===== src/rtl/xillybus_mem_bank_if.sv =====
// Host stream pair (mem read / mem write / seek) plus the application-side
// port of xillybus_mem_bank. master = host + application side, slave = bank.
interface xillybus_mem_bank_if #(
  parameter int DATA_W = 8,
  parameter int ADDR_W = 5
);
  logic              user_r_mem_rden;
  logic [DATA_W-1:0] user_r_mem_data;
  logic              user_r_mem_empty;
  logic              user_r_mem_eof;
  logic              user_r_mem_open;
  logic              user_w_mem_wren;
  logic [DATA_W-1:0] user_w_mem_data;
  logic              user_w_mem_full;
  logic              user_w_mem_open;
  logic [ADDR_W-1:0] user_mem_addr;
  logic              user_mem_addr_update;
  logic [ADDR_W-1:0] app_addr;
  logic              app_wren;
  logic [DATA_W-1:0] app_wdata;
  logic [DATA_W-1:0] app_rdata;
  logic              app_collision;

  modport master (
    output user_r_mem_rden, user_r_mem_open,
    input  user_r_mem_data, user_r_mem_empty, user_r_mem_eof,
    output user_w_mem_wren, user_w_mem_data, user_w_mem_open,
    input  user_w_mem_full,
    output user_mem_addr, user_mem_addr_update,
    output app_addr, app_wren, app_wdata,
    input  app_rdata, app_collision
  );

  modport slave (
    input  user_r_mem_rden, user_r_mem_open,
    output user_r_mem_data, user_r_mem_empty, user_r_mem_eof,
    input  user_w_mem_wren, user_w_mem_data, user_w_mem_open,
    output user_w_mem_full,
    input  user_mem_addr, user_mem_addr_update,
    input  app_addr, app_wren, app_wdata,
    output app_rdata, app_collision
  );
endinterface


===== src/rtl/xillybus_mem_bank.sv =====
// Host-addressable memory bank behind a Xillybus seekable stream pair with a
// shared auto-incrementing pointer, a read prefetch stage and a second
// application-side port on the same storage.
// Optional: define XILLY_MEM_EOF_EN to stop the pointer at the last word
// (read reports eof, write reports full) instead of wrapping.
module xillybus_mem_bank #(
  parameter int DATA_W    = 8,
  parameter int ADDR_W    = 5,
  parameter int INIT_ZERO = 1
) (
  input  logic               bus_clk,
  input  logic               user_reset,
  xillybus_mem_bank_if.slave mem_if
);
  localparam int DEPTH = 2 ** ADDR_W;

  typedef enum logic [1:0] {
    S_IDLE,
    S_FETCH,
    S_VALID
`ifdef XILLY_MEM_EOF_EN
    , S_END
`endif
  } rd_state_t;

  // Power-up contents only; reset never touches the array.
  logic [DATA_W-1:0] mem [DEPTH] = '{default: {DATA_W{(INIT_ZERO != 0) ? 1'b0 : 1'bx}}};

  rd_state_t         rd_state;
  logic [ADDR_W-1:0] ptr;
  logic [DATA_W-1:0] rd_data;
  logic [DATA_W-1:0] app_rdata_q;
  logic              empty_q;
  logic              eof_q;
  logic              full_q;
  logic              r_open_d;
  logic              collision_q;

  logic host_wr;
  logic same_addr;
  logic app_wr;
  logic app_hits_ptr;
  logic rd_pop;
  logic ptr_last;

  assign ptr_last     = &ptr;
  assign same_addr    = (mem_if.app_addr == ptr);
  assign host_wr      = mem_if.user_w_mem_wren && mem_if.user_w_mem_open && !full_q
                        && !mem_if.user_mem_addr_update && !user_reset;
  assign app_wr       = mem_if.app_wren && !(host_wr && same_addr);
  assign app_hits_ptr = app_wr && same_addr;
  assign rd_pop       = mem_if.user_r_mem_rden && mem_if.user_r_mem_open
                        && (rd_state == S_VALID) && !mem_if.user_mem_addr_update && !host_wr;

  assign mem_if.user_r_mem_data  = rd_data;
  assign mem_if.user_r_mem_empty = empty_q;
  assign mem_if.user_r_mem_eof   = eof_q;
  assign mem_if.user_w_mem_full  = full_q;
  assign mem_if.app_rdata        = app_rdata_q;
  assign mem_if.app_collision    = collision_q;

  // Storage writes: host wins over the application port on an address clash.
  always_ff @(posedge bus_clk) begin
    if (app_wr) mem[mem_if.app_addr] <= mem_if.app_wdata;
    if (host_wr) mem[ptr] <= mem_if.user_w_mem_data;
  end

  // Application read port (old data on read-during-write) and collision flag.
  always_ff @(posedge bus_clk) begin
    if (user_reset) begin
      app_rdata_q <= '0;
      collision_q <= 1'b0;
    end else begin
      app_rdata_q <= mem[mem_if.app_addr];
      collision_q <= mem_if.app_wren && host_wr && same_addr;
    end
  end

  // Shared pointer, write back-pressure and read prefetch state machine.
  always_ff @(posedge bus_clk) begin
    if (user_reset) begin
      ptr      <= '0;
      rd_state <= S_IDLE;
      empty_q  <= 1'b1;
      eof_q    <= 1'b0;
      rd_data  <= '0;
      full_q   <= 1'b1;
      r_open_d <= 1'b0;
    end else begin
      r_open_d <= mem_if.user_r_mem_open;

      if (mem_if.user_mem_addr_update) begin
        ptr <= mem_if.user_mem_addr;
      end else if (host_wr || rd_pop) begin
`ifdef XILLY_MEM_EOF_EN
        if (!ptr_last) ptr <= ptr + 1'b1;
`else
        ptr <= ptr + 1'b1;
`endif
      end

`ifdef XILLY_MEM_EOF_EN
      if (mem_if.user_mem_addr_update || !mem_if.user_w_mem_open) full_q <= 1'b0;
      else if (host_wr && ptr_last) full_q <= 1'b1;
`else
      full_q <= 1'b0;
`endif

      if (!mem_if.user_r_mem_open) begin
        rd_state <= S_IDLE;
        empty_q  <= 1'b1;
        eof_q    <= 1'b0;
      end else if (mem_if.user_mem_addr_update || host_wr) begin
        rd_state <= S_FETCH;
        empty_q  <= 1'b1;
        eof_q    <= 1'b0;
      end else begin
        case (rd_state)
          S_IDLE: begin
            if (!r_open_d) rd_state <= S_FETCH;
          end
          // An app write landing on ptr during the fetch would make the
          // captured word stale, so the fetch is simply repeated.
          S_FETCH: begin
            rd_data <= mem[ptr];
            if (!app_hits_ptr) begin
              rd_state <= S_VALID;
              empty_q  <= 1'b0;
            end
          end
          S_VALID: begin
            if (rd_pop) begin
`ifdef XILLY_MEM_EOF_EN
              if (ptr_last) begin
                rd_state <= S_END;
                eof_q    <= 1'b1;
              end else begin
                rd_state <= S_FETCH;
              end
`else
              rd_state <= S_FETCH;
`endif
              empty_q <= 1'b1;
            end else if (app_hits_ptr) begin
              rd_state <= S_FETCH;
              empty_q  <= 1'b1;
            end
          end
`ifdef XILLY_MEM_EOF_EN
          S_END: begin
            rd_state <= S_END;
          end
`endif
          default: begin
            rd_state <= S_IDLE;
            empty_q  <= 1'b1;
          end
        endcase
      end
    end
  end
endmodule


===== src/flat_wrapper.sv =====
// flat-port wrapper written by rule: the top's interface ports become plain ports
module xillybus_mem_bank_flat 
#(
  parameter int DATA_W    = 8,
  parameter int ADDR_W    = 5,
  parameter int INIT_ZERO = 1
)
  (bus_clk, user_reset, mem_if_user_r_mem_rden, mem_if_user_r_mem_open, mem_if_user_r_mem_data, mem_if_user_r_mem_empty, mem_if_user_r_mem_eof, mem_if_user_w_mem_wren, mem_if_user_w_mem_data, mem_if_user_w_mem_open, mem_if_user_w_mem_full, mem_if_user_mem_addr, mem_if_user_mem_addr_update, mem_if_app_addr, mem_if_app_wren, mem_if_app_wdata, mem_if_app_rdata, mem_if_app_collision);
  xillybus_mem_bank_if #(.DATA_W(DATA_W), .ADDR_W(ADDR_W)) mem_if_i ();
  input  logic bus_clk;
  input  logic user_reset;
  input wire logic [$bits(mem_if_i.user_r_mem_rden)-1:0] mem_if_user_r_mem_rden;
  input wire logic [$bits(mem_if_i.user_r_mem_open)-1:0] mem_if_user_r_mem_open;
  output wire logic [$bits(mem_if_i.user_r_mem_data)-1:0] mem_if_user_r_mem_data;
  output wire logic [$bits(mem_if_i.user_r_mem_empty)-1:0] mem_if_user_r_mem_empty;
  output wire logic [$bits(mem_if_i.user_r_mem_eof)-1:0] mem_if_user_r_mem_eof;
  input wire logic [$bits(mem_if_i.user_w_mem_wren)-1:0] mem_if_user_w_mem_wren;
  input wire logic [$bits(mem_if_i.user_w_mem_data)-1:0] mem_if_user_w_mem_data;
  input wire logic [$bits(mem_if_i.user_w_mem_open)-1:0] mem_if_user_w_mem_open;
  output wire logic [$bits(mem_if_i.user_w_mem_full)-1:0] mem_if_user_w_mem_full;
  input wire logic [$bits(mem_if_i.user_mem_addr)-1:0] mem_if_user_mem_addr;
  input wire logic [$bits(mem_if_i.user_mem_addr_update)-1:0] mem_if_user_mem_addr_update;
  input wire logic [$bits(mem_if_i.app_addr)-1:0] mem_if_app_addr;
  input wire logic [$bits(mem_if_i.app_wren)-1:0] mem_if_app_wren;
  input wire logic [$bits(mem_if_i.app_wdata)-1:0] mem_if_app_wdata;
  output wire logic [$bits(mem_if_i.app_rdata)-1:0] mem_if_app_rdata;
  output wire logic [$bits(mem_if_i.app_collision)-1:0] mem_if_app_collision;
  assign mem_if_i.user_r_mem_rden = mem_if_user_r_mem_rden;
  assign mem_if_i.user_r_mem_open = mem_if_user_r_mem_open;
  assign mem_if_user_r_mem_data = mem_if_i.user_r_mem_data;
  assign mem_if_user_r_mem_empty = mem_if_i.user_r_mem_empty;
  assign mem_if_user_r_mem_eof = mem_if_i.user_r_mem_eof;
  assign mem_if_i.user_w_mem_wren = mem_if_user_w_mem_wren;
  assign mem_if_i.user_w_mem_data = mem_if_user_w_mem_data;
  assign mem_if_i.user_w_mem_open = mem_if_user_w_mem_open;
  assign mem_if_user_w_mem_full = mem_if_i.user_w_mem_full;
  assign mem_if_i.user_mem_addr = mem_if_user_mem_addr;
  assign mem_if_i.user_mem_addr_update = mem_if_user_mem_addr_update;
  assign mem_if_i.app_addr = mem_if_app_addr;
  assign mem_if_i.app_wren = mem_if_app_wren;
  assign mem_if_i.app_wdata = mem_if_app_wdata;
  assign mem_if_app_rdata = mem_if_i.app_rdata;
  assign mem_if_app_collision = mem_if_i.app_collision;
  xillybus_mem_bank #(.DATA_W(DATA_W), .ADDR_W(ADDR_W), .INIT_ZERO(INIT_ZERO)) u_core (.bus_clk(bus_clk), .user_reset(user_reset), .mem_if(mem_if_i));
endmodule

===== config.mk =====
export PLATFORM = ihp-sg13g2
export DESIGN_NAME = xillybus_mem_bank_flat
export DESIGN_NICKNAME = d
export VERILOG_FILES = /design/src/rtl/xillybus_mem_bank_if.sv /design/src/rtl/xillybus_mem_bank.sv /design/src/flat_wrapper.sv
export SDC_FILE = /design/constraint.sdc
export NUM_CORES = 1
export LEC_CHECK = 0
export ABC_AREA = 0
export BUFFER_PORTS_ARGS = -buffer_cell sg13g2_buf_1
export CAP_MARGIN = 40
export CORE_ASPECT_RATIO = 0.5
export CORE_UTILIZATION = 50
export DETAILED_ROUTE_END_ITERATION = 10
export PLACE_DENSITY = 0.66
export SYNTH_ARGS = -nofsm -noshare
export SYNTH_HDL_FRONTEND = slang
export SYNTH_SLANG_ARGS = --single-unit

===== constraint.sdc =====
create_clock -name bus_clk -period 4.2 [get_ports bus_clk]
set_input_delay 0.84 -clock bus_clk [delete_from_list [all_inputs] [get_ports bus_clk]]
set_output_delay 0.84 -clock bus_clk [all_outputs]
set_load 0.02 [all_outputs]

===== ihp-sg13g2_excerpts/config.mk =====
# From ihp-sg13g2/config.mk (excerpt)
# The design's config.mk overrides what is set with ?=.
export DONT_USE_CELLS += \
sg13g2_lgcp_1 \
sg13g2_sighold \
sg13g2_slgcp_1 \
sg13g2_dfrbp_2
export IO_PLACER_V ?= Metal2
export IO_PLACER_H ?= Metal3
export MIN_ROUTING_LAYER    ?= Metal2
export MAX_ROUTING_LAYER    ?= Metal5

===== ihp-sg13g2_excerpts/tech.lef =====
# From ihp-sg13g2/lef/sg13g2_tech.lef (excerpt)
LAYER Metal2
  TYPE ROUTING ;
  DIRECTION VERTICAL ;
  PITCH 0.48 ;
  WIDTH 0.20 ;
END Metal2
LAYER Metal3
  TYPE ROUTING ;
  DIRECTION HORIZONTAL ;
  PITCH 0.42 ;
  WIDTH 0.20 ;
END Metal3
LAYER Metal4
  TYPE ROUTING ;
  DIRECTION VERTICAL ;
  PITCH 0.48 ;
  WIDTH 0.20 ;
END Metal4
LAYER Metal5
  TYPE ROUTING ;
  DIRECTION HORIZONTAL ;
  PITCH 0.42 ;
  WIDTH 0.20 ;
END Metal5
# From ihp-sg13g2/lef/sg13g2_stdcell.lef (excerpt)
SITE CoreSite
  CLASS CORE ;
  SIZE 0.48 BY 3.78 ;
END CoreSite

===== ihp-sg13g2_excerpts/setRC.tcl =====
# From ihp-sg13g2/setRC.tcl (excerpt)
# kohm/um and pF/um, for estimates until the routed wires are extracted.
set_layer_rc -layer Metal2 -resistance 2.53519E-03 -capacitance 1.69121E-04
set_layer_rc -layer Metal3 -resistance 1.54329E-03 -capacitance 1.82832E-04
set_layer_rc -layer Metal4 -resistance 6.31424E-04 -capacitance 1.66454E-04
set_layer_rc -layer Metal5 -resistance 6.84051E-04 -capacitance 8.57431E-05
set_wire_rc -signal -resistance 2.07259E-03 -capacitance 1.73072E-04
set_wire_rc -clock -resistance 2.48603E-03 -capacitance 1.44812E-04

===== ihp-sg13g2_excerpts/cells.lib =====
/* Excerpt of the cell library that the flow read, with its values unchanged. It holds, for a
   selection of cell families, the type with the most instances after synthesis of the first run.
   Some cells of the worst setup path after layout of the first run are included. Some of that
   path's arcs have their delay table, with only the index points near the path's slews and loads.
   Where several tables fit an arc's edges, the slowest sets its delay; tables that set no delay on
   this path are left out. Everything else is left out. */
/* ihp-sg13g2/lib/sg13g2_stdcell_typ_1p20V_25C.lib */
library (sg13g2_stdcell_typ_1p20V_25C) {
  delay_model : table_lookup;
  capacitive_load_unit (1,pf);
  leakage_power_unit : "1pW";
  time_unit : "1ns";
  voltage_unit : "1V";
  input_threshold_pct_fall : 50;
  input_threshold_pct_rise : 50;
  nom_temperature : 25;
  nom_voltage : 1.2;
  output_threshold_pct_fall : 50;
  output_threshold_pct_rise : 50;
  slew_lower_threshold_pct_fall : 20;
  slew_lower_threshold_pct_rise : 20;
  slew_upper_threshold_pct_fall : 80;
  slew_upper_threshold_pct_rise : 80;
  operating_conditions (sg13g2_stdcell_typ_1p20V_25C) {
    process : 1;
    temperature : 25;
    voltage : 1.2;
  }
  lu_table_template (TIMING_DELAY_7x7ds1) {
    variable_1 : input_net_transition;
    variable_2 : total_output_net_capacitance;
  }
  cell (sg13g2_a22oi_1) {
    area : 10.8486;
    cell_leakage_power : 138.865;
    pin (Y) {
      direction : "output";
      function : "!((A1*A2)+(B1*B2))";
      max_capacitance : 0.3;
      timing () {
        related_pin : "A2";
        timing_sense : negative_unate;
        timing_type : combinational;
        when : "(A1 * B1)";
        cell_rise (TIMING_DELAY_7x7ds1) {
          index_1 ("0.0186, 0.0966");
          index_2 ("0.001, 0.0234");
          values ( \
            "0.0613914, 0.19217", \
            "0.0914372, 0.225951" \
          );
        }
      }
    }
    pin (A1) {
      direction : "input";
      capacitance : 0.00310361;
    }
    pin (A2) {
      direction : "input";
      capacitance : 0.00309569;
    }
    pin (B1) {
      direction : "input";
      capacitance : 0.00303787;
    }
    pin (B2) {
      direction : "input";
      capacitance : 0.00301539;
    }
  }
  cell (sg13g2_buf_1) {
    area : 7.2576;
    pin (X) {
      direction : "output";
      function : "A";
      max_capacitance : 0.3;
      timing () {
        related_pin : "A";
        timing_sense : positive_unate;
        timing_type : combinational;
        cell_rise (TIMING_DELAY_7x7ds1) {
          index_1 ("0.0186, 0.0966, 0.174, 0.3294, 0.6408, 1.263");
          index_2 ("0.0234, 0.039, 0.0648, 0.108");
          values ( \
            "0.115315, 0.158891, 0.230819, 0.350969", \
            "0.149228, 0.192875, 0.26469, 0.385024", \
            "0.170779, 0.214343, 0.286279, 0.406452", \
            "0.202704, 0.246186, 0.317797, 0.437829", \
            "0.249008, 0.292117, 0.363637, 0.483223", \
            "0.315172, 0.358203, 0.429152, 0.5489" \
          );
        }
      }
    }
    pin (A) {
      direction : "input";
      capacitance : 0.00226339;
    }
  }
  cell (sg13g2_dfrbpq_1) {
    area : 48.9888;
    cell_leakage_power : 510.516;
    pin (Q) {
      direction : "output";
      function : "IQ";
      max_capacitance : 0.3;
    }
    pin (CLK) {
      direction : "input";
      capacitance : 0.00276968;
    }
    pin (D) {
      direction : "input";
      capacitance : 0.00141962;
    }
    pin (RESET_B) {
      direction : "input";
      capacitance : 0.00508666;
    }
    ff (IQ,IQN) {
      clear : "RESET_B'";
      clocked_on : "CLK";
      next_state : "D";
    }
  }
  cell (sg13g2_mux2_1) {
    area : 18.144;
    cell_leakage_power : 246.339;
    pin (X) {
      direction : "output";
      function : "(!S*A0)+(S*A1)";
      max_capacitance : 0.3;
    }
    pin (A0) {
      direction : "input";
      capacitance : 0.00278055;
    }
    pin (A1) {
      direction : "input";
      capacitance : 0.00288461;
    }
    pin (S) {
      direction : "input";
      capacitance : 0.00505031;
    }
  }
  cell (sg13g2_mux4_1) {
    area : 38.1024;
    pin (X) {
      direction : "output";
      function : "(A0*(!S0*!S1))+(A1*(S0*!S1))+(A2*(!S0*S1))+(A3*(S0*S1))";
      max_capacitance : 0.3;
      timing () {
        related_pin : "S0";
        timing_sense : negative_unate;
        timing_type : combinational;
        when : "(A2 * !A3 * S1)";
        cell_fall (TIMING_DELAY_7x7ds1) {
          index_1 ("0.174, 0.3294, 0.6408");
          index_2 ("0.001, 0.0234");
          values ( \
            "0.259685, 0.3404", \
            "0.296848, 0.377372", \
            "0.352369, 0.433161" \
          );
        }
      }
    }
    pin (A0) {
      direction : "input";
      capacitance : 0.0027824;
    }
    pin (A1) {
      direction : "input";
      capacitance : 0.00275974;
    }
    pin (A2) {
      direction : "input";
      capacitance : 0.00278105;
    }
    pin (A3) {
      direction : "input";
      capacitance : 0.00284281;
    }
    pin (S0) {
      direction : "input";
      capacitance : 0.00824878;
    }
    pin (S1) {
      direction : "input";
      capacitance : 0.00501805;
    }
  }
  cell (sg13g2_nand2_1) {
    area : 7.2576;
    cell_leakage_power : 81.2456;
    pin (Y) {
      direction : "output";
      function : "!(A*B)";
      max_capacitance : 0.3;
    }
    pin (A) {
      direction : "input";
      capacitance : 0.00288593;
    }
    pin (B) {
      direction : "input";
      capacitance : 0.00297812;
    }
  }
  cell (sg13g2_nand4_1) {
    area : 10.8864;
    pin (Y) {
      direction : "output";
      function : "!(A*B*C*D)";
      max_capacitance : 0.3;
      timing () {
        related_pin : "B";
        timing_sense : negative_unate;
        timing_type : combinational;
        cell_fall (TIMING_DELAY_7x7ds1) {
          index_1 ("0.0186, 0.0966, 0.174");
          index_2 ("0.001, 0.0234");
          values ( \
            "0.0712232, 0.249198", \
            "0.0971045, 0.281225", \
            "0.115536, 0.311595" \
          );
        }
      }
    }
    pin (A) {
      direction : "input";
      capacitance : 0.00287103;
    }
    pin (B) {
      direction : "input";
      capacitance : 0.00301034;
    }
    pin (C) {
      direction : "input";
      capacitance : 0.00302907;
    }
    pin (D) {
      direction : "input";
      capacitance : 0.00299934;
    }
  }
  cell (sg13g2_nor2_1) {
    area : 7.2576;
    cell_leakage_power : 82.9235;
    pin (Y) {
      direction : "output";
      function : "!(A+B)";
      max_capacitance : 0.3;
    }
    pin (A) {
      direction : "input";
      capacitance : 0.00304068;
    }
    pin (B) {
      direction : "input";
      capacitance : 0.00291906;
    }
  }
  cell (sg13g2_nor2b_1) {
    area : 9.072;
    pin (Y) {
      direction : "output";
      function : "!(A+!B_N)";
      max_capacitance : 0.3;
      timing () {
        related_pin : "B_N";
        timing_sense : positive_unate;
        timing_type : combinational;
        cell_fall (TIMING_DELAY_7x7ds1) {
          index_1 ("0.0966, 0.174");
          index_2 ("0.001, 0.0234");
          values ( \
            "0.0923238, 0.147495", \
            "0.113054, 0.169206" \
          );
        }
      }
    }
    pin (A) {
      direction : "input";
      capacitance : 0.00292348;
    }
    pin (B_N) {
      direction : "input";
      capacitance : 0.00226593;
    }
  }
}

Word level (Yosys, flattened, before mapping):

Memory sizes are Yosys's and may differ from the RTL's. A register that Yosys moved wholly into a read port is not among the register bits.
Index checks and enable logic that the tools add are counted.

* memories: 1
* bits in latches: 0
* word-level logic and storage cells: 66
* input port bits: 34
* output and inout bits: 20
* memory bits (writable): 256
* bits in read-only memories: 0
* register bits after elaboration: 11

* div/mod/pow operators: 0
* shift operators: 0
* bitwise operators: 3
* multipliers: 0
* add/subtract/negate cells: 1
* multiplexer cells: 17
* reduce and logical (&&, ||, !) cells: 28
* $lt $le $gt $ge: 0
* equality and inequality tests: 9

Memory list
* u_core.mem: depth 32, bits a word 8, rd ports 2, clocked after memory_dff 2, write ports 2, RTL line xillybus_mem_bank.sv:27 `logic [DATA_W-1:0] mem [DEPTH] = '{default: {DATA_W{(INIT_ZERO != 0) ? 1'b0 : 1'bx}}};`

Operators with widths (number)
* $logic_and 1x1->1: 13
* $reduce_and 3->1: 4
* $mux 5: 2
* $mux 1: 9
* $mux 2: 4
* $ne 3x3->1 const B: 2
* $pmux 2 s3: 1
* $add 5x1->5 const B: 1
* $eq 5x5->1: 1
* $logic_not 1->1: 5
* $ne 2x2->1 const B: 2
* $ne 4x2->1 const B: 1
* $ne 3x1->1 const B: 1
* $not 1->1: 3
* $pmux 1 s3: 1
* $reduce_or 3->1: 1
* $eq 2x1->1 const B: 1
* $eq 2x2->1 const B: 1
* $logic_not 2->1: 1
* $logic_or 1x1->1: 2
* $reduce_bool 2->1: 1
* $reduce_or 2->1: 1

Logic depth before layout (Yosys ltp):

Gate-level depths: netlist of the first run.

* depth after elaboration: 12
* mapped depth: 12
* mapped depth without buffers: 6

Least setup slack after synthesis of the first run:

No wires, ideal clock.

* path kind: input to register
* start point: input user_reset
* end point: memory u_core.mem[11][0]
* path buffers: 5
* setup slack: 2203 ps
* library setup time: 122 ps
* data arrival time: 1875 ps
* stages: 11
* data required time: 4078 ps
* cell sequence: buf_8 > nand2b_1 > buf_4 > nor3_2 > nand3_1 > buf_4 > buf_8 > nand3_1 > buf_4 > mux2_1 > mux2_1

RTL lines
* start: declaration: RTL line flat_wrapper.sv:11 `input logic user_reset;`
* end: declaration: RTL line xillybus_mem_bank.sv:27

Cells and area after synthesis of the first run, for the excerpt's cell types:

Instances and area
* dfrbpq_1: number 283, area 13863.8 um^2
* nand2_1: number 176, area 1277.3 um^2
* mux2_1: number 162, area 2939.3 um^2
* nor2_1: number 145, area 1052.4 um^2
* a22oi_1: number 119, area 1291.0 um^2
* buf_1: number 117, area 849.1 um^2
* mux4_1: number 109, area 4153.2 um^2
* nor2b_1: number 27, area 244.9 um^2
* nand4_1: number 12, area 130.6 um^2
* other types (25): number 685, area 7121.5 um^2
* total: number 1835, area 32923.2 um^2

Cell delays on the worst setup path of the routed design of the first run:

With extracted wires. A load is pins plus wire; the timer also models wire resistance, so a delay can differ from the table's value at that load.

* path kind: input to register
* arrival at the input port: 0.8400 ns

Arcs
* buf_1: timing arc A->X, edge in and out rise->rise, input wire delay 0.0001 ns, input transition 0.0001 ns, output load 0.0968 pF, arc delay 0.3102 ns
* buf_1: timing arc A->X, edge in and out rise->rise, input wire delay 0.0014 ns, input transition 0.3959 ns, output load 0.0287 pF, arc delay 0.2271 ns
* buf_1: timing arc A->X, edge in and out rise->rise, input wire delay 0.0003 ns, input transition 0.1251 ns, output load 0.0843 pF, arc delay 0.3259 ns
* buf_1: timing arc A->X, edge in and out rise->rise, input wire delay 0.0014 ns, input transition 0.3461 ns, output load 0.0795 pF, arc delay 0.3604 ns
* buf_1: timing arc A->X, edge in and out rise->rise, input wire delay 0.0016 ns, input transition 0.3272 ns, output load 0.1054 pF, arc delay 0.4288 ns
* mux4_1: timing arc S0->X, edge in and out rise->fall, input wire delay 0.0028 ns, input transition 0.4309 ns, output load 0.0068 pF, arc delay 0.3358 ns
* a22oi_1: timing arc A2->Y, edge in and out fall->rise, input wire delay 0.0001 ns, input transition 0.0565 ns, output load 0.0046 pF, arc delay 0.0971 ns
* nand4_1: timing arc B->Y, edge in and out rise->fall, input wire delay 0.0000 ns, input transition 0.0929 ns, output load 0.0102 pF, arc delay 0.1712 ns
* nor2b_1: timing arc B_N->Y, edge in and out fall->fall, input wire delay 0.0002 ns, input transition 0.1680 ns, output load 0.0031 pF, arc delay 0.1167 ns

* data arrival time: 3.2212 ns
* data required time: 4.3537 ns
* setup slack: 1.1326 ns

==> results of run 1 <==
worst max path at each step:
stage,start,to,slack (ns),depth (start not counted)
floorplan,user_reset,u_core.mem[11][0],2.20,11
global placement,mem_if_app_addr[0],u_core.mem_if.app_rdata[4],1.05,9
detailed placement,mem_if_app_addr[0],u_core.mem_if.app_rdata[0],0.98,9
CTS,mem_if_app_addr[0],u_core.mem_if.app_rdata[0],1.30,9
global route,mem_if_app_addr[0],u_core.mem_if.app_rdata[4],1.16,9
finish,mem_if_app_addr[0],u_core.mem_if.app_rdata[0],1.13,9
power groups by stage:
stage / combinational, mW / clock, mW / sequential, mW
2_1_floorplan: 0.923 / 0 / 4.52
3_3_place_gp: 1.22 / 0 / 4.67
3_5_place_dp: 1.24 / 0 / 4.67
4_1_cts: 1.25 / 2.60 / 4.65
5_1_grt: 1.36 / 2.69 / 4.70
6_report: 1.29 / 2.62 / 4.66
worst max-delay path, stage by stage:
cell and delay (ns):
buf_1 0.31, buf_1 0.23, buf_1 0.33, buf_1 0.36
buf_1 0.43, mux4_1 0.34, a22oi_1 0.10, nand4_1 0.17
nor2b_1 0.12
sequential cells by signal, summed over array words and instances, names as in the netlist:
signal                          flops
u_core.mem_if.app_collision         1
u_core.mem_if.user_r_mem_empty      1
u_core.mem_if.user_w_mem_full       1
u_core.r_open_d                     1
u_core.ptr                          5
u_core.rd_state                     2
u_core.mem                        256
u_core.mem_if.app_rdata             8
u_core.mem_if.user_r_mem_data       8
final cells by class:
| cell class | instances | area share, % |
|---|---|---|
| tie | 284 | 5.66 |
| sequential | 283 | 38.1 |
| timing repair buffer | 229 | 4.57 |
| clock buffer | 50 | 6.23 |
| multi-input combinational | 1218 | 44.3 |
| inverter | 77 | 1.15 |
cell families (layout without fill, tap and decap cells):
| group | after synthesis | in the layout |
|---|---|---|
| AO/OA/AOI/OAI | 344 | 344 |
| XOR/XNOR | 5 | 5 |
| buffers and inverters | 332 | 356 |
| flip-flops | 283 | 283 |
| multiplexers | 271 | 271 |
| other | 2 | 284 |
| AND/OR/NAND/NOR | 598 | 598 |
layout by cell type (no fill, tap or decap), drive strengths merged, types with 55 or more instances in the layout:
cell / netlist / layout
tiehi: 1 / 283
nand2: 176 / 176
nand3: 70 / 70
o21ai: 55 / 55
mux2: 162 / 162
and2: 56 / 56
a21oi: 55 / 55
mux4: 109 / 109
buf: 255 / 279
inv: 77 / 77
nor2: 148 / 148
nor3: 60 / 60
a221oi: 112 / 112
dfrbpq: 283 / 283
a22oi: 119 / 119
layer usage:
metal	wire length (um)	vias to the layer above
Metal5	2010	-
Metal4	6010	98
Metal3	50000	832
Metal2	39300	7512
Metal1	-	7309
==> results.md, run 1 <==
- Outcome: finished, final reports clean
- Die X: between 300 and 400 um
- Fillers: ~3400
- Hold buffer count at CTS: 0
- Die area: about 86000 um^2
- Total Routed Length: between 90000 and 100000 um
- GRT Util Overall: about 14%
- Port Buffer Count: between 50 and 60
- Largest net degree at the start of global routing: 9
- Cells after Synth: 1835
- R2R cell count: 8
- Worst setup margin: about 1.1 ns
- Post-Place Setup Slack: between 0.9 and 1 ns
- Mean area per synthesized cell: 17.9 um^2
- FF/Latch Area: about 14000 um^2
- Worst setup SP type: input port
- Synthesized area: 32900 um^2
- Register area share after synthesis: a little over two fifths
- First-pass DRT Iterations: 5
- GR Util Metal4: less than 1%
- Post-synth cell types: 34
- Post-synth top area share: a little over two fifths
- Actual slew at the worst max-slew pin: 0.827 ns
- Global placer's final weighted congestion: roughly 0.63
- Final worst-path cycle share: 73.0%
- Initial antenna violation count: 0
- Main combinational cell family by area after synthesis: multiplexers
- Later-pin clock latency in the skew report: 0.28 ns
- Vias: around 16000
- First-pass GRT wire length: approximately 140000 um
- Switching Fraction: 22.0%
- Tapcells: 0
- Leak pwr: a little under 2000 nW
- Cell taking the most area after synthesis: dfrbpq_1
- Drt wl/cell: 45.5 um
- Total CTS buffers: 45
- Number of global-route vias before repair: between 15000 and 20000
- Max-slew headroom: 67.0%
- Nets: ~2200
- Pwr Density: around 240 nW/um^2
- Hold Path Origin: u_core.mem[20][1]
- Clock power frac: 30.5%
- #FFs+latches synth: between 200 and 300
- DR vias/cell: 7.36
- Xor and xnor area share after synthesis: less than 1%
- RR Startpoint: u_core.ptr[0]
- Critical Path End Type: flop
- Critical R2R Capture: u_core.mem_if.user_r_mem_data[1]
- Hold WC Path Type: flop to flop
- Yosys warning total: 1
- RSZ-0062 raised after global routing: no
- Critical path type: input port to flop
- Finished Cell Area: roughly 36000 um^2
- Ys flop type: dfrbpq_1
- Number of remaining DRC errors: 0
- ANT nets after route: 0
- Psw: 1.88 mW
- Mux share of post-synthesis cell area: a little over a fifth
- Area share of and/or/nand/nor cells after synthesis: 15.2%
- Starting DRT DRC Count: ~1400
- Worst Path Arrival: around 3.2 ns
- Top cells by area, synth: dfrbpq_1, mux4_1, mux2_1
- GRT Residual Overflow: 0
- Placeable Area: between 60000 and 70000 um^2
- Compound-cell area share of the yosys netlist: between 10% and 20%
- Total setup buffers inserted after CTS: 0
- Hold WS: just over 0.3 ns
- Worst-path clk slew: roughly 0.03 ns
- Pins over their slew limit: 0
- Setup TNS: 0 ns
- Rows: 47
- Seq pwr share: between 50% and 60%
- Cell Int Power: between 6 and 7 mW
- DP HPWL: between 70000 and 80000 um
- # clock sinks: 283
- CTS tree: built
- Area delta synth->final: 10.6%
- Comb power frac: around 15%
- Layout Skew: roughly 0.0084 ns
- Pins over their fanout limit: 0
- Top post-synthesis cells by count: dfrbpq_1, nand2_1, mux2_1
- WHS Path Cells: 2
- WHS Endpoint: u_core.mem[20][1]
- Multi-input gate area: between 15000 and 20000 um^2
- Maximum VDD drop: 12.3 mV
- Root Buffer: buf_16
- Final setup vio count: 0
- Count of final hold-check violations: 0
- Post-Layout Cell Count: 2141
- Dpl cells: between 2000 and 2500
- Minimum clock period: slightly above 3 ns
- IO Pins: 54
- Final Util: around 57%
- R2R Setup Slk: about 1.5 ns
- Total power: about 8.6 mW
- Fmax: roughly 0.33 GHz
- Clk buf depth: 3
- Max cap viols: 0
- DP Area: 34200 um^2
- Layout cell share with drive strength beyond 1: around 3.3%
- H-tree levels: 3
- Metal2 Usage GRT: between 20% and 30%
- GR peak layer: Metal2
- Metal3 usage: between 20% and 30%
- Initial Util: just over 50%
- Cell with the most instances after synthesis: dfrbpq_1
- Number of inserted diodes: 0
- Post-CTS sizing: 0
- CP required: 4.35 ns
- Die height: approximately 220 um
- Critical-path maximum fanout: 8
(Power assumes the default switching activity.)
==> inputs of run 2 (changes only) <==
==> constraint.sdc (replaced) <==
create_clock -name bus_clk -period 3.1 [get_ports bus_clk]
set_input_delay 0.62 -clock bus_clk [delete_from_list [all_inputs] [get_ports bus_clk]]
set_output_delay 0.62 -clock bus_clk [all_outputs]
set_load 0.02 [all_outputs]
==> results.md, run 2 (synthesis results as in run 1) <==
- DR vias/cell: 7.33 (-0.42%)
- Finished Cell Area: 36600 um^2 (+0.46%)
- Port Buffer Count: 52 (unchanged)
- Pwr Density: 319 nW/um^2 (+36%)
- Rows: 47 (unchanged)
- Initial antenna violation count: 0 (unchanged)
- Dpl cells: 2109 (+0.86%)
- Actual slew at the worst max-slew pin: 0.901 ns (+0.0748 ns)
- Critical-path maximum fanout: 8 (unchanged)
- Worst setup margin: 0.632 ns (-0.500 ns)
- Final Util: 56.8% (+0.26 points)
- Drt wl/cell: 45.4 um (-0.21%)
- Setup TNS: 0 ns (unchanged)
- Final worst-path cycle share: 79.6%
- Post-Place Setup Slack: 0.441 ns (-0.536 ns)
- First-pass GRT wire length: 137000 um (+0.92%)
- Total CTS buffers: 45 (unchanged)
- DP Area: 34300 um^2 (+0.49%)
- RSZ-0062 raised after global routing: no
- Die area: 86100 um^2 (unchanged)
- WL Metal3: 51500 um (+3.0%)
- Critical Path End Type: flop
- Metal4 routed WL: 6700 um (+11%)
- GRT Residual Overflow: 0 (unchanged)
- Max cap viols: 0 (unchanged)
- Starting DRT DRC Count: 1453 (+3.6%)
- Die height: 216 um (unchanged)
- DP HPWL: 77300 um (+1.0%)
- Total Routed Length: 98000 um (+0.63%)
- Largest net degree at the start of global routing: 9 (unchanged)
- Number of remaining DRC errors: 0 (unchanged)
- Fmax: roughly 0.41 GHz
- Worst setup SP type: input port
- Slowest-stage cell, CP: buf_1
- Minimum clock period: ~2.5 ns
- Placeable Area: 64400 um^2 (unchanged)
- Total power: 11.7 mW (+36%)
- Largest reg by FF count: u_core.mem
- Number of inserted diodes: 0 (unchanged)
- CTS tree: built
- # clock sinks: 283 (unchanged)
- Root Buffer: buf_16
- ANT nets after route: 0 (unchanged)
- Max-slew headroom: 64.0% (-3.0 points)
- Global placer's final weighted congestion: 0.618 (-2.6%)
- Count of final hold-check violations: 0 (unchanged)
- Post-CTS sizing: 0 (unchanged)
- Hold WS: 0.306 ns (+0.00343 ns)
- Number of flip-flops in the largest register: 256 (unchanged)
- Area delta synth->final: 11.1%
- CP required: 3.23 ns (-1.12 ns)
- Final setup vio count: 0 (unchanged)
- Number of global-route vias before repair: 15600 (+0.76%)
- Later-pin clock latency in the skew report: 0.28 ns (about the same)
- Initial Util: 51.1% (unchanged)
- Maximum VDD drop: 7.52 mV (-39%)
- Worst path cell trace: buf_1 -> buf_2 -> buf_2 -> buf_1 -> mux4_1 -> a22oi_1 -> nand4_1 -> nor2b_1
- GRT Util Overall: 14.5% (+0.14 points)
- H-tree levels: 3 (unchanged)
- Hold buffer count at CTS: 0 (unchanged)
- Worst-path clk slew: 0.02 ns (about the same)
- Outcome: finished, final reports clean
- Clk buf depth: 3 (unchanged)
- DR top layer: Metal5
- Tapcells: 0 (unchanged)
- Post-Layout Cell Count: 2159 (+0.84%)
- IO Pins: 54 (unchanged)
- Total setup buffers inserted after CTS: 0 (unchanged)
- Hold WC Path Type: flop to flop
- Crit-path max cell delay: 0.41 ns (-0.02 ns)
- Die X: 398 um (unchanged)
- Most frequent cells in the layout: dfrbpq_1, tiehi, buf_1
- Layout cell share with drive strength beyond 1: 3.84% (+0.53 points)
- Pins over their slew limit: 0 (unchanged)
- First-pass DRT Iterations: 5 (unchanged)
- Wire length on Metal2: 38000 um (-3.5%)
- Leak pwr: 1940 nW (-0.49%)
- Layout Skew: 0.0128 ns (+0.00445 ns)
- Worst Path Arrival: 2.60 ns (-0.62 ns)
- Critical path type: input port to flop
- Pins over their fanout limit: 0 (unchanged)
- Nets: 2190 (+0.83%)
- Vias: 15800 (+0.42%)
==> run 2: worst paths after layout <==
path	end	slack, ns	cells past startpoint	startpoint
hold / removal	u_core.mem_if.user_r_mem_data[1]	0.31	2	u_core.mem_if.user_r_mem_data[1]
setup / recovery	u_core.mem_if.app_rdata[5]	0.63	8	mem_if_app_addr[0]
setup reg to reg	u_core.mem[23][6]	0.88	8	u_core.ptr[1]
hold reg to reg	u_core.mem_if.user_r_mem_data[1]	0.31	2	u_core.mem_if.user_r_mem_data[1]
==> run 2: area by class of cell <==
| type | count | area, um^2 |
|---|---|---|
| fillers | 3432 | 27800 |
| clock buffers | 50 | 2270 |
| multi-input cells | 1218 | 16100 |
| inverters | 77 | 419 |
| repair buffers | 247 | 1830 |
| flip-flops and latches | 283 | 13900 |
| tie cells | 284 | 2060 |
==> run 2: critical path, delay by kind of cell <==
family	cells	cell delay, ns
buffers and inverters	4	1.10
multiplexers	1	0.39
AND/OR/NAND/NOR	2	0.30
AO/OA/AOI/OAI	1	0.18
==> run 2: power breakdown <==
part	switching [mW]	internal, mW	total (mW)
Clock	1.23	2.35	3.58
Combinational	0.896	0.864	1.76
Sequential	0.482	5.86	6.34
Total	2.61	9.07	11.7
==> run 2: per-layer routing <==
metal   track usage [%]  vias up
Metal2             28.6     7487
Metal3             27.8      897
Metal5            0.695        -
Metal4            0.660       82
Metal1                -     7351
